===== src/rtl/shift_pkg.sv =====
// Shared definitions for the iterative shift controller and its single-step shifter.
//   - FSM state encodings (IDLE, SHIFT, DONE)
//   - shift direction encodings
//   - default operand and count widths
package shift_pkg;

  localparam int unsigned WIDTH_DEF = 8;
  localparam int unsigned CNT_W_DEF = 4;

  localparam logic [1:0] IDLE  = 2'd0;
  localparam logic [1:0] SHIFT = 2'd1;
  localparam logic [1:0] DONE  = 2'd2;

  localparam logic DIR_RIGHT = 1'b0;  // halve, MSB fill 0
  localparam logic DIR_LEFT  = 1'b1;  // double, LSB fill 0

endpackage


===== src/rtl/shift_step.sv =====
// Combinational single-step logical shifter.
// Ports:
//   data        - operand
//   dir         - DIR_RIGHT (halve) or DIR_LEFT (double)
//   next_data   - operand shifted by one bit, vacated bit filled with 0
//   shifted_out - the bit that fell off the end
module shift_step
  import shift_pkg::*;
#(
  parameter int unsigned WIDTH = WIDTH_DEF
) (
  input  logic [WIDTH-1:0] data,
  input  logic             dir,
  output logic [WIDTH-1:0] next_data,
  output logic             shifted_out
);

  always_comb begin
    if (dir == DIR_LEFT) begin
      next_data   = {data[WIDTH-2:0], 1'b0};
      shifted_out = data[WIDTH-1];
    end else begin
      next_data   = {1'b0, data[WIDTH-1:1]};
      shifted_out = data[0];
    end
  end

endmodule


===== src/rtl/shift_ctrl.sv =====
// Iterative shift controller: accepts (operand, direction, count) over a valid/ready
// handshake, applies one 1-bit step per clock, then offers result and last shifted-out
// bit over a valid/ready output handshake.
// Ports:
//   clk, rst              - clock, synchronous active-high reset
//   in_valid/in_ready     - command handshake; in_data, in_dir, in_cnt are the command
//   out_valid/out_ready   - result handshake; out_data, out_carry are the result
//   busy                  - command in flight (SHIFT or DONE)
module shift_ctrl
  import shift_pkg::*;
#(
  parameter int unsigned WIDTH = WIDTH_DEF,
  parameter int unsigned CNT_W = CNT_W_DEF
) (
  input  logic             clk,
  input  logic             rst,
  input  logic             in_valid,
  output logic             in_ready,
  input  logic [WIDTH-1:0] in_data,
  input  logic             in_dir,
  input  logic [CNT_W-1:0] in_cnt,
  output logic             out_valid,
  input  logic             out_ready,
  output logic [WIDTH-1:0] out_data,
  output logic             out_carry,
  output logic             busy
);

  logic [1:0]       state_q, state_d;
  logic [WIDTH-1:0] data_q, data_d;
  logic             dir_q, dir_d;
  logic [CNT_W-1:0] rem_q, rem_d;
  logic             carry_q, carry_d;

  logic [WIDTH-1:0] step_data;
  logic             step_out;

  shift_step #(
    .WIDTH(WIDTH)
  ) u_step (
    .data       (data_q),
    .dir        (dir_q),
    .next_data  (step_data),
    .shifted_out(step_out)
  );

  always_comb begin
    state_d = state_q;
    data_d  = data_q;
    dir_d   = dir_q;
    rem_d   = rem_q;
    carry_d = carry_q;
    case (state_q)
      IDLE: begin
        if (in_valid) begin
          data_d  = in_data;
          dir_d   = in_dir;
          rem_d   = in_cnt;
          carry_d = 1'b0;
          state_d = (in_cnt == '0) ? DONE : SHIFT;
        end
      end
      SHIFT: begin
        data_d  = step_data;
        carry_d = step_out;
        rem_d   = rem_q - CNT_W'(1);
        if (rem_q == CNT_W'(1)) begin
          state_d = DONE;
        end
      end
      DONE: begin
        // Returning to IDLE only; a new command is never taken in the same cycle.
        if (out_ready) begin
          state_d = IDLE;
        end
      end
      default: state_d = IDLE;
    endcase
  end

  always_ff @(posedge clk) begin
    if (rst) begin
      state_q <= IDLE;
      data_q  <= '0;
      dir_q   <= DIR_RIGHT;
      rem_q   <= '0;
      carry_q <= 1'b0;
    end else begin
      state_q <= state_d;
      data_q  <= data_d;
      dir_q   <= dir_d;
      rem_q   <= rem_d;
      carry_q <= carry_d;
    end
  end

  assign in_ready  = (state_q == IDLE);
  assign out_valid = (state_q == DONE);
  assign busy      = (state_q != IDLE);
  assign out_data  = data_q;
  assign out_carry = carry_q;

endmodule


===== config.mk =====
export PLATFORM = asap7
export DESIGN_NAME = shift_ctrl
export DESIGN_NICKNAME = d
export VERILOG_FILES = /design/src/rtl/shift_pkg.sv /design/src/rtl/shift_step.sv /design/src/rtl/shift_ctrl.sv
export SDC_FILE = /design/constraint.sdc
export NUM_CORES = 1
export LEC_CHECK = 0
export BUFFER_PORTS_ARGS = -buffer_cell BUFx2_ASAP7_75t_R
export CORE_UTILIZATION = 50
export CORNER = TC
export CTS_BUF_LIST = BUFx4_ASAP7_75t_R
export CTS_CLUSTER_SIZE = 8
export DETAILED_ROUTE_END_ITERATION = 16
export PLACE_DENSITY_LB_ADDON = 0.08
export SLEW_MARGIN = 20
export SYNTH_ARGS = -nofsm -noshare
export SYNTH_HDL_FRONTEND = slang
export SYNTH_SLANG_ARGS = --single-unit

===== constraint.sdc =====
# times in ps, capacitances in fF
create_clock -name clk -period 185 [get_ports clk]
set_input_delay 55.5 -clock clk [delete_from_list [all_inputs] [get_ports clk]]
set_output_delay 55.5 -clock clk [all_outputs]
set_load 0.5 [all_outputs]

==> out/qor.txt, run 1 <==
Critical path's slowest cell = DFFHQNx2
Final setup margin = -60.5 ps
Clock latency on the worst-skew pair = 51 ps
Largest net degree at the start of global routing = 10
LEAKAGE = 22.0 nW
Tot GR Track Use = 0.0782
Cells after Synth = 121
Distinct cells, synth = 24
Starting Density = 0.535
DRT antenna net count = 0
Port buffer count = 28
Crit-path cells = BUFx6f, AND2x4, BUFx6f
Sequential power share = 0.285
Logic pwr share = 0.597
Die Span Y = 7.42 um
Placement Cell Area = 19.5 um^2
CTS tree = built
Via Count = 1,351
Most common cell after layout, fill and taps aside = BUFx3
Via/cell ratio = 5.85
DR pass1 iterations = 5
CP most frequent cell = BUFx6f
Actual slew at the worst max-slew pin = 61.2 ps
Commonest non-fill, non-tap cells in the layout = 47 x BUFx3, 16 x BUFx2, 15 x AO21x1, 15 x DFFHQNx1
Failing checks = setup timing
Int Pwr = 0.373 mW
Rows = 19
Longest Clk Path Bufs = 2
Power per cell area = 24,600 mW/mm^2
IR drop worst, VDD = 0.0136 V
Syn Nets = 138
Fmax = 4070 MHz
Register bit total from synthesis = 16
Crit path largest cell delay = 79 ps
Final WL = 348 um
Multi-input logic area = 8.65 um^2
Finished Cell Area = 22.6 um^2
Switching power = 0.183 mW
Critical Path Sink Type = output port
CTS buffer count = 3
Worst EP arrival = 190 ps
Yosys top cell area share = 0.318
Largest area contributor in the netlist = DFFHQNx1
Clk_skew = 2.28 ps
Slew Limit Fails = 0
Routability cong. = 0.511
# setup viols final = 28
Final worst-path cycle share = 1.33
Min-Delay Path Class = primary input to register
Buf+Inv Stages, Crit Path = 2
I/O pin count = 29
Fin nets = 211
Number of global-route vias before repair = 1,345
Max cap viols = 0
H-tree Lvls = 1
Worst slew margin = 0.809
Routed len/inst = 1.51 um
Die X = 7.42 um
Minimum clock period = 245 ps
CP Class = register to output port
Clk slew on worst S/H paths = 20 ps
Net Sw Frac = 0.329
Post-Syn Area = 14.7 um^2
Layout area overhead = 53.9%
Synthesized area per cell = 0.121 um^2
Top delay family on crit path = flip-flops
Register area share after synthesis = 0.318
Top fanout value on the critical path = 4
DRC violations left = 0
CTS Root Cell = BUFx4
Core Region = 27.4 um^2
Global-route wire length before repair = 587 um
Synth top area cells = DFFHQNx1 32%, AO21x1 9.5%, AOI211x1 8.3%
Share of cells above drive strength 1 = 0.627
Initial DRC count = 24
DP Wirelength = 260 um
Synthesis warning total = 1
Critical Path RT = 130 ps
FF/Latch Area = 4.68 um^2
Fin. Hold Viols = 0
Status = complete, but fails checks
Startpoint Class = register
Antenna Cells = 0
Share of total power in the clock network = 0.117
Unrepaired setup endpoints after global routing = yes
Clk sinks = 16
Die footprint = 55.0 um^2
Number of fillers in the final layout = 138
Post-Route Setup TNS = -875 ps
Remaining global-route overflow = 0
## final timing paths
check	end	from	cells after the start	slack, ps
max	out_valid	state_q[0]	3	-60
min	dir_q	in_dir	2	35
max reg2reg	state_q[1]	state_q[0]	6	-46
min reg2reg	out_data[1]	out_data[1]	2	79
## cells in the mapped netlist
master / n
OR3x1: 2
AND2x2: 9
AND4x1: 2
INVx1: 16
AND3x1: 5
AOI211x1: 7
OR4x1: 1
NAND3x1: 1
OA211x2: 10
INVx4: 1
DFFHQNx1: 16
INVx3: 2
AO21x1: 16
OA21x2: 9
AO32x1: 1
NOR2x1: 1
BUFx6f: 2
OR2x2: 1
NAND2x2: 2
BUFx2: 3
BUFx3: 1
AOI21x1: 2
NAND2x1: 10
AOI221x1: 1
## area by class of cell
cell class,instances,share of cell area
Multi-Input combinational cell,81,0.383
Timing Repair Buffer,73,0.297
Sequential cell,16,0.207
Tap cell,38,0.0491
Inverter,19,0.0472
Clock buffer,3,0.0136
Clock inverter,1,0.00258
## sequential cells by signal (all words and copies together), names as in the netlist
signal	flops
dir_q	1
out_carry	1
out_data	8
rem_q	4
state_q	2
## metal layers
metal	wire (um)	track usage	up-vias	share of wire
M1	-	-	564	-
M4	38	0.0304	12	0.11
M7	0	0	-	0
M5	9	0.0177	0	0.026
M3	177	0.169	74	0.51
M2	124	0.161	701	0.36
M6	0	0	0	0
## cell families after synthesis
kind of cell / after synthesis / share of synthesized area
and+or+nand+nor: 34 / 0.219
AOI/OAI and AO/OA: 46 / 0.359
buffers and inverters: 25 / 0.104
DFF: 16 / 0.318
## through the flow
stage | util | instances | setup WS (ps) | total power, mW | hold slack (ps)
3_5_place_dp | 0.710 | 205 | -17.8 | 0.419 | 63.4
3_3_place_gp | 0.710 | 205 | -15.5 | 0.417 | 61.9
2_1_floorplan | - | 121 | -19.1 | 0.340 | 59.2
5_1_grt | 0.823 | 231 | -63.3 | 0.575 | 34.3
4_1_cts | 0.799 | 225 | -61.0 | 0.538 | 34.8
6_report | 0.823 | 231 | -60.5 | 0.555 | 35.0
## power by group through the flow
stage	Sequential [mW]	Clock (mW)	Combinational (mW)
2_1_floorplan	0.166	0	0.175
3_3_place_gp	0.162	0	0.254
3_5_place_dp	0.163	0	0.256
4_1_cts	0.159	0.0662	0.314
5_1_grt	0.160	0.0694	0.345
6_report	0.159	0.0651	0.332
## repair_timing
| item | CTS | global route |
|---|---|---|
| hold buffers | 0 | 0 |
| setup endpoints to repair | 27 | 28 |
| gates resized for setup | 28 | 6 |
| setup buffers | 15 | 7 |
| pin swaps | 8 | 12 |
| gates cloned | 1 | 0 |
(Power assumes the default switching activity.)
==> run 2: changes to the inputs <==
--- a/config.mk
+++ b/config.mk
@@ -6,6 +6,7 @@
 export NUM_CORES = 1
 export LEC_CHECK = 0
 export BUFFER_PORTS_ARGS = -buffer_cell BUFx2_ASAP7_75t_R
+export CORE_ASPECT_RATIO = 0.7
 export CORE_UTILIZATION = 50
 export CORNER = TC
 export CTS_BUF_LIST = BUFx4_ASAP7_75t_R
==> run 2 against run 1 <==
Against the previous run:
- the run still ends with setup timing unresolved
- highest routed layer unchanged
- sequential power hardly changed
- routed wire length is 8.0% higher
- combinational power grew 3%
- critical path type unchanged
- sequential cell count stayed put
- setup slack improved by 5.3 ps
==> out/qor.txt, run 2 (same netlist as run 1, synthesis figures left out) <==
# setup viols final = 28 (unchanged)
Fin nets = 209 (-0.95%)
Initial DRC count = 41 (+71%)
Routed M2 length = 140 um (+13%)
Failing checks = setup timing
Routability cong. = 0.498 (-2.6%)
Final WL = 376 um (+8.0%)
Post-Route Setup TNS = -779 ps (+95.6 ps)
Largest net degree at the start of global routing = 10 (unchanged)
Clock latency on the worst-skew pair = 51 ps (about the same)
Die X = 8.47 um (+14%)
Most common cell after layout, fill and taps aside = BUFx3
DP Wirelength = 264 um (+1.5%)
Status = complete, but fails checks
Max cap viols = 0 (unchanged)
Worst EP arrival = 185 ps (-5 ps)
Placement Cell Area = 19.3 um^2 (-0.75%)
Crit-path cells = BUFx6f, AND2x4, BUFx6f
Total power = 0.565 mW (+1.7%)
M3 Routed Length = 170 um (-4.0%)
Clk_skew = 2.21 ps (-0.0766 ps)
Final setup margin = -55.2 ps (+5.29 ps)
Power per cell area = 25,000 mW/mm^2 (+1.7%)
Fin. Hold Viols = 0 (unchanged)
Crit path largest cell delay = 74 ps (-5 ps)
Fmax = 4160 MHz (+2.2%)
Die footprint = 55.3 um^2 (+0.62%)
Starting Density = 0.528 (-0.00645)
DRT antenna net count = 0 (unchanged)
Routed len/inst = 1.69 um (+12%)
CP most frequent cell = BUFx6f
Via/cell ratio = 6.28 (+7.4%)
Clk slew on worst S/H paths = 20 ps (about the same)
Finished Cell Area = 22.6 um^2 (unchanged)
CP Class = register to output port
Routed M4 length = 52 um (+37%)
Share of cells above drive strength 1 = 0.628 (+0.00133)
Commonest non-fill, non-tap cells in the layout = 43 x BUFx3, 16 x BUFx2, 15 x AO21x1, 15 x DFFHQNx1, 11 x BUFx6f
Layout area overhead = 53.9% (unchanged)
DRC violations left = 0 (unchanged)
Core Region = 27.8 um^2 (+1.2%)
CTS Hold Buffers Added = 0 (unchanged)
IR drop worst, VDD = 0.00581 V (-57%)
Longest Clk Path Bufs = 2 (unchanged)
Top fanout value on the critical path = 4 (unchanged)
Core Util, Final = 0.813 (-0.00994)
CTS Root Cell = BUFx4
Setup slack at placement = -21.3 ps (-3.49 ps)
Unrepaired setup endpoints after global routing = yes
Actual slew at the worst max-slew pin = 54.3 ps (-6.91 ps)
Critical Path RT = 130 ps (about the same)
I/O pin count = 29 (unchanged)
Min-Delay Path Class = primary input to register
Critical Path Sink Type = output port
Antenna Cells = 0 (unchanged)
Critical path's slowest cell = DFFHQNx2
Remaining global-route overflow = 0 (unchanged)
Startpoint Class = register
Tot GR Track Use = 0.0879 (+0.00977)
Worst slew margin = 0.830 (+0.0216)
CTS buffer count = 3 (unchanged)
Number of global-route vias before repair = 1,354 (+0.67%)
CTS tree = built
Rows = 16 (-3)
Minimum clock period = 240 ps (-5.29 ps)
Global-route wire length before repair = 596 um (+1.5%)
H-tree Lvls = 1 (unchanged)
Flip-flop count of the largest register after layout = 8 (unchanged)
LEAKAGE = 22.6 nW (+2.7%)
Port buffer count = 28 (unchanged)
Die Span Y = 6.53 um (-12%)
Slew Limit Fails = 0 (unchanged)
Clk sinks = 16 (unchanged)
DR pass1 iterations = 2 (-3)
Via Count = 1,401 (+3.7%)
Final worst-path cycle share = 1.30 (-0.0286)
[run 2: cell count changes in the layout (fill, tap and decap cells not counted), sizes merged]
cell  before  now
BUF       76   74
[run 2: metal layers]
layer  share of wire  up-vias  global-route usage
M5             0.035        0              0.0226
M3              0.45       97               0.165
M2              0.37      726               0.204
M4              0.14       18              0.0381
M6                 0        0                   0
M7                 0        -                   0
M1                 -      560                   -
[run 2: layout make-up]
type                       instances  area [um^2]
sequential                        16         4.68
clock buffer                       3        0.306
inverter                          19         1.09
multi-input combinational         81         8.70
tap                               32        0.933
timing repair buffer              71         6.79
fill                             137         5.19
clock inverter                     1       0.0583
[run 2: repair_timing]
action | 4_1_cts | 5_1_grt
resized for setup | 30 | 8
pin swaps | 9 | 13
gates cloned | 1 | 0
setup buffers | 17 | 5
endpoints found under the setup margin | 26 | 28
[run 2: power by group]
part	internal [mW]	switching, mW
Combinational	0.205	0.137
Sequential	0.140	0.0169
Clock	0.0308	0.0349
[run 2: metrics by stage]
| stage | instances | hold WS (ps) |
|---|---|---|
| floorplan | 121 | 59.2 |
| global placement | 198 | 62.1 |
| detailed placement | 198 | 61.1 |
| CTS | 220 | 35.6 |
| global route | 223 | 34.3 |
| finish | 223 | 35.2 |
[run 2: final timing paths]
kind / to / from / slack, ps / depth (start not counted)
min: dir_q / in_dir / 35 / 2
min reg2reg: out_data[1] / out_data[1] / 76 / 2
max: out_valid / state_q[0] / -55 / 3
max reg2reg: out_carry / state_q[0] / -38 / 6
[run 2: critical path, delay by kind of cell (launching register included)]
kind                   cells  cell delay [ps]
DFF                        1               74
and+or+nand+nor            1               18
buffers and inverters      2               41
==> run 3: changes to the inputs <==
--- a/config.mk
+++ b/config.mk
@@ -6,7 +6,7 @@
 export NUM_CORES = 1
 export LEC_CHECK = 0
 export BUFFER_PORTS_ARGS = -buffer_cell BUFx2_ASAP7_75t_R
-export CORE_ASPECT_RATIO = 0.7
+export CORE_ASPECT_RATIO = 0.6
 export CORE_UTILIZATION = 50
 export CORNER = TC
 export CTS_BUF_LIST = BUFx4_ASAP7_75t_R
==> run 3 against run 2 <==
Against the previous run:
- the run still ends with setup timing unresolved
- critical path depth did not move
- fmax rose by 1.4%
- register-to-register slack barely moved
- routed wire length fell by 2.1%
- sequential power barely moved
- count of clock-buffer cells in the layout did not move
- via count rose by 0.43%
- hold slack barely moved
- final cell count fell by 1.8%
- sequential cell count did not move
==> out/qor.txt, run 3 (same netlist as run 1, synthesis figures left out) <==
Status = complete, but fails checks
Failing checks = setup timing
CTS Root Cell = BUFx4
Longest Clk Path Bufs = 2 (unchanged)
Worst slew margin = 0.824 (-0.00666)
Core Region = 28.2 um^2 (+1.6%)
Critical Path RT = 130 ps (about the same)
Max cap viols = 0 (unchanged)
Largest net degree at the start of global routing = 10 (unchanged)
Minimum clock period = 237 ps (-3.29 ps)
Routed M4 length = 44 um (-15%)
Startpoint Class = register
I/O pin count = 29 (unchanged)
Global-route wire length before repair = 605 um (+1.5%)
Routed M2 length = 144 um (+2.9%)
Slew Limit Fails = 0 (unchanged)
LEAKAGE = 21.9 nW (-3.1%)
Final setup margin = -51.9 ps (+3.29 ps)
Antenna Cells = 0 (unchanged)
Via/cell ratio = 6.42 (+2.3%)
Starting Density = 0.520 (-0.00846)
Fin nets = 207 (-0.96%)
Share of total power in the clock network = 0.118 (+0.002)
Actual slew at the worst max-slew pin = 56.4 ps (+2.13 ps)
IR drop worst, VDD = 0.00551 V (-5.1%)
Final WL = 368 um (-2.1%)
Commonest non-fill, non-tap cells in the layout = 42 x BUFx3, 16 x AO21x1, 16 x BUFx2
Via Count = 1,407 (+0.43%)
Multi-input logic area = 8.75 um^2 (+0.50%)
H-tree Lvls = 1 (unchanged)
Top fanout value on the critical path = 3 (-1)
Rows = 15 (-1)
Clk_skew = 2.20 ps (-0.00910 ps)
DP Wirelength = 268 um (+1.6%)
Hold Path Depth = 2 (unchanged)
Clk sinks = 16 (unchanged)
Die X = 8.99 um (+6.1%)
Crit path from = state_q[0]
Die footprint = 55.7 um^2 (+0.67%)
Number of fillers in the final layout = 144 (+5.1%)
Clock latency on the worst-skew pair = 51 ps (about the same)
Fmax = 4220 MHz (+1.4%)
Reg2reg start = state_q[0]
Fin. Hold Viols = 0 (unchanged)
Net Sw Frac = 0.337 (+0.00241)
Layout area overhead = 51.3%
Port buffer count = 28 (unchanged)
Int Pwr = 0.370 mW (-1.6%)
Clk slew on worst S/H paths = 20 ps (about the same)
Flip-flop count of the largest register after layout = 8 (unchanged)
Logic pwr share = 0.601 (-0.005)
Routability cong. = 0.509 (+2.1%)
Crit-path cells = BUFx6f, AND2x4, BUFx6f
Worst EP arrival = 181 ps (-3 ps)
Critical path's slowest cell = DFFHQNx2
Switching power = 0.188 mW (-0.54%)
Hold Startpoint = in_dir
Non-Filler Instances = 219 (-1.8%)
Most common cell after layout, fill and taps aside = BUFx3
Core Util, Final = 0.787 (-0.0265)
Routed len/inst = 1.68 um (-0.34%)
Min-Delay Path Class = primary input to register
Placed insts = 197 (-0.51%)
Share of cells above drive strength 1 = 0.614 (-0.0145)
Critical Path Sink Type = output port
# setup viols final = 27 (-3.6%)
DR pass1 iterations = 2 (unchanged)
Sequential power share = 0.281 (+0.004)
CTS Hold Buffers Added = 0 (unchanged)
Crit path largest cell delay = 72 ps (-2 ps)
Initial DRC count = 29 (-29%)
Tot GR Track Use = 0.0904 (+0.00249)
R2R depth = 6 (unchanged)
Power per cell area = 25,100 mW/mm^2 (+0.43%)
FF/Latch Area = 4.68 um^2 (unchanged)
DRT antenna net count = 0 (unchanged)
CP Class = register to output port
Unrepaired setup endpoints after global routing = yes
CTS tree = built
CTS buffer count = 3 (unchanged)
CP most frequent cell = BUFx6f
M3 Routed Length = 168 um (-1.2%)
Die Span Y = 6.20 um (-5.1%)
Remaining global-route overflow = 0 (unchanged)
Final worst-path cycle share = 1.28 (-0.0178)
Number of global-route vias before repair = 1,356 (+0.15%)
DRC violations left = 0 (unchanged)
-- run 3: through the flow --
step / cell area, um^2 / TNS, ps / hold WS [ps] / worst slack (ps) / power [mW]
2_1_floorplan: 14.8 / -175 / 59.2 / -19.1 / 0.340
3_3_place_gp: 19.4 / -211 / 62.9 / -18.6 / 0.422
3_5_place_dp: 19.4 / -232 / 63.4 / -19.3 / 0.425
4_1_cts: 22.1 / -731 / 35.2 / -52.0 / 0.552
5_1_grt: 22.2 / -872 / 34.0 / -55.2 / 0.574
6_report: 22.2 / -767 / 35.2 / -51.9 / 0.558
-- run 3: layer usage --
layer,vias to the layer above,share of wire,global-route usage
M5,0,0.030,0.0230
M1,556,-,-
M2,731,0.39,0.199
M6,0,0,0
M3,101,0.46,0.182
M4,19,0.12,0.0349
M7,-,0,0
-- run 3: area by class of cell --
type	instances	area share
clock buffers	3	0.0138
clock inverters	1	0.00263
inverters	19	0.0486
multi-input cells	81	0.394
flip-flops and latches	16	0.211
well taps	30	0.0394
repair buffers	69	0.290
-- run 3: critical path: cells and delay by family (launching register included) --
kind / cells / cell delay [ps]
DFF: 1 / 72
buffers and inverters: 2 / 40
and+or+nand+nor: 1 / 18
-- run 3: repair_timing --
| action | 4_1_cts | 5_1_grt |
|---|---|---|
| setup buffers | 17 | 0 |
| pin swaps | 6 | 0 |
| endpoints found under the setup margin | 27 | 28 |
| resized for setup | 29 | 2 |
| gates cloned | 1 | 0 |
-- run 3: worst paths after layout --
check,slack (ps),to
hold reg to reg,76,out_data[3]
setup reg to reg,-39,rem_q[1]
hold / removal,35,dir_q
setup / recovery,-52,out_valid
-- run 3: power by group through the flow --
stage,Sequential (mW),Combinational [mW],Clock [mW]
after global routing,0.158,0.347,0.0684
after global placement,0.163,0.258,0
after detailed placement,0.164,0.261,0
after CTS,0.156,0.330,0.0660
final,0.157,0.335,0.0658
after floorplan,0.166,0.175,0
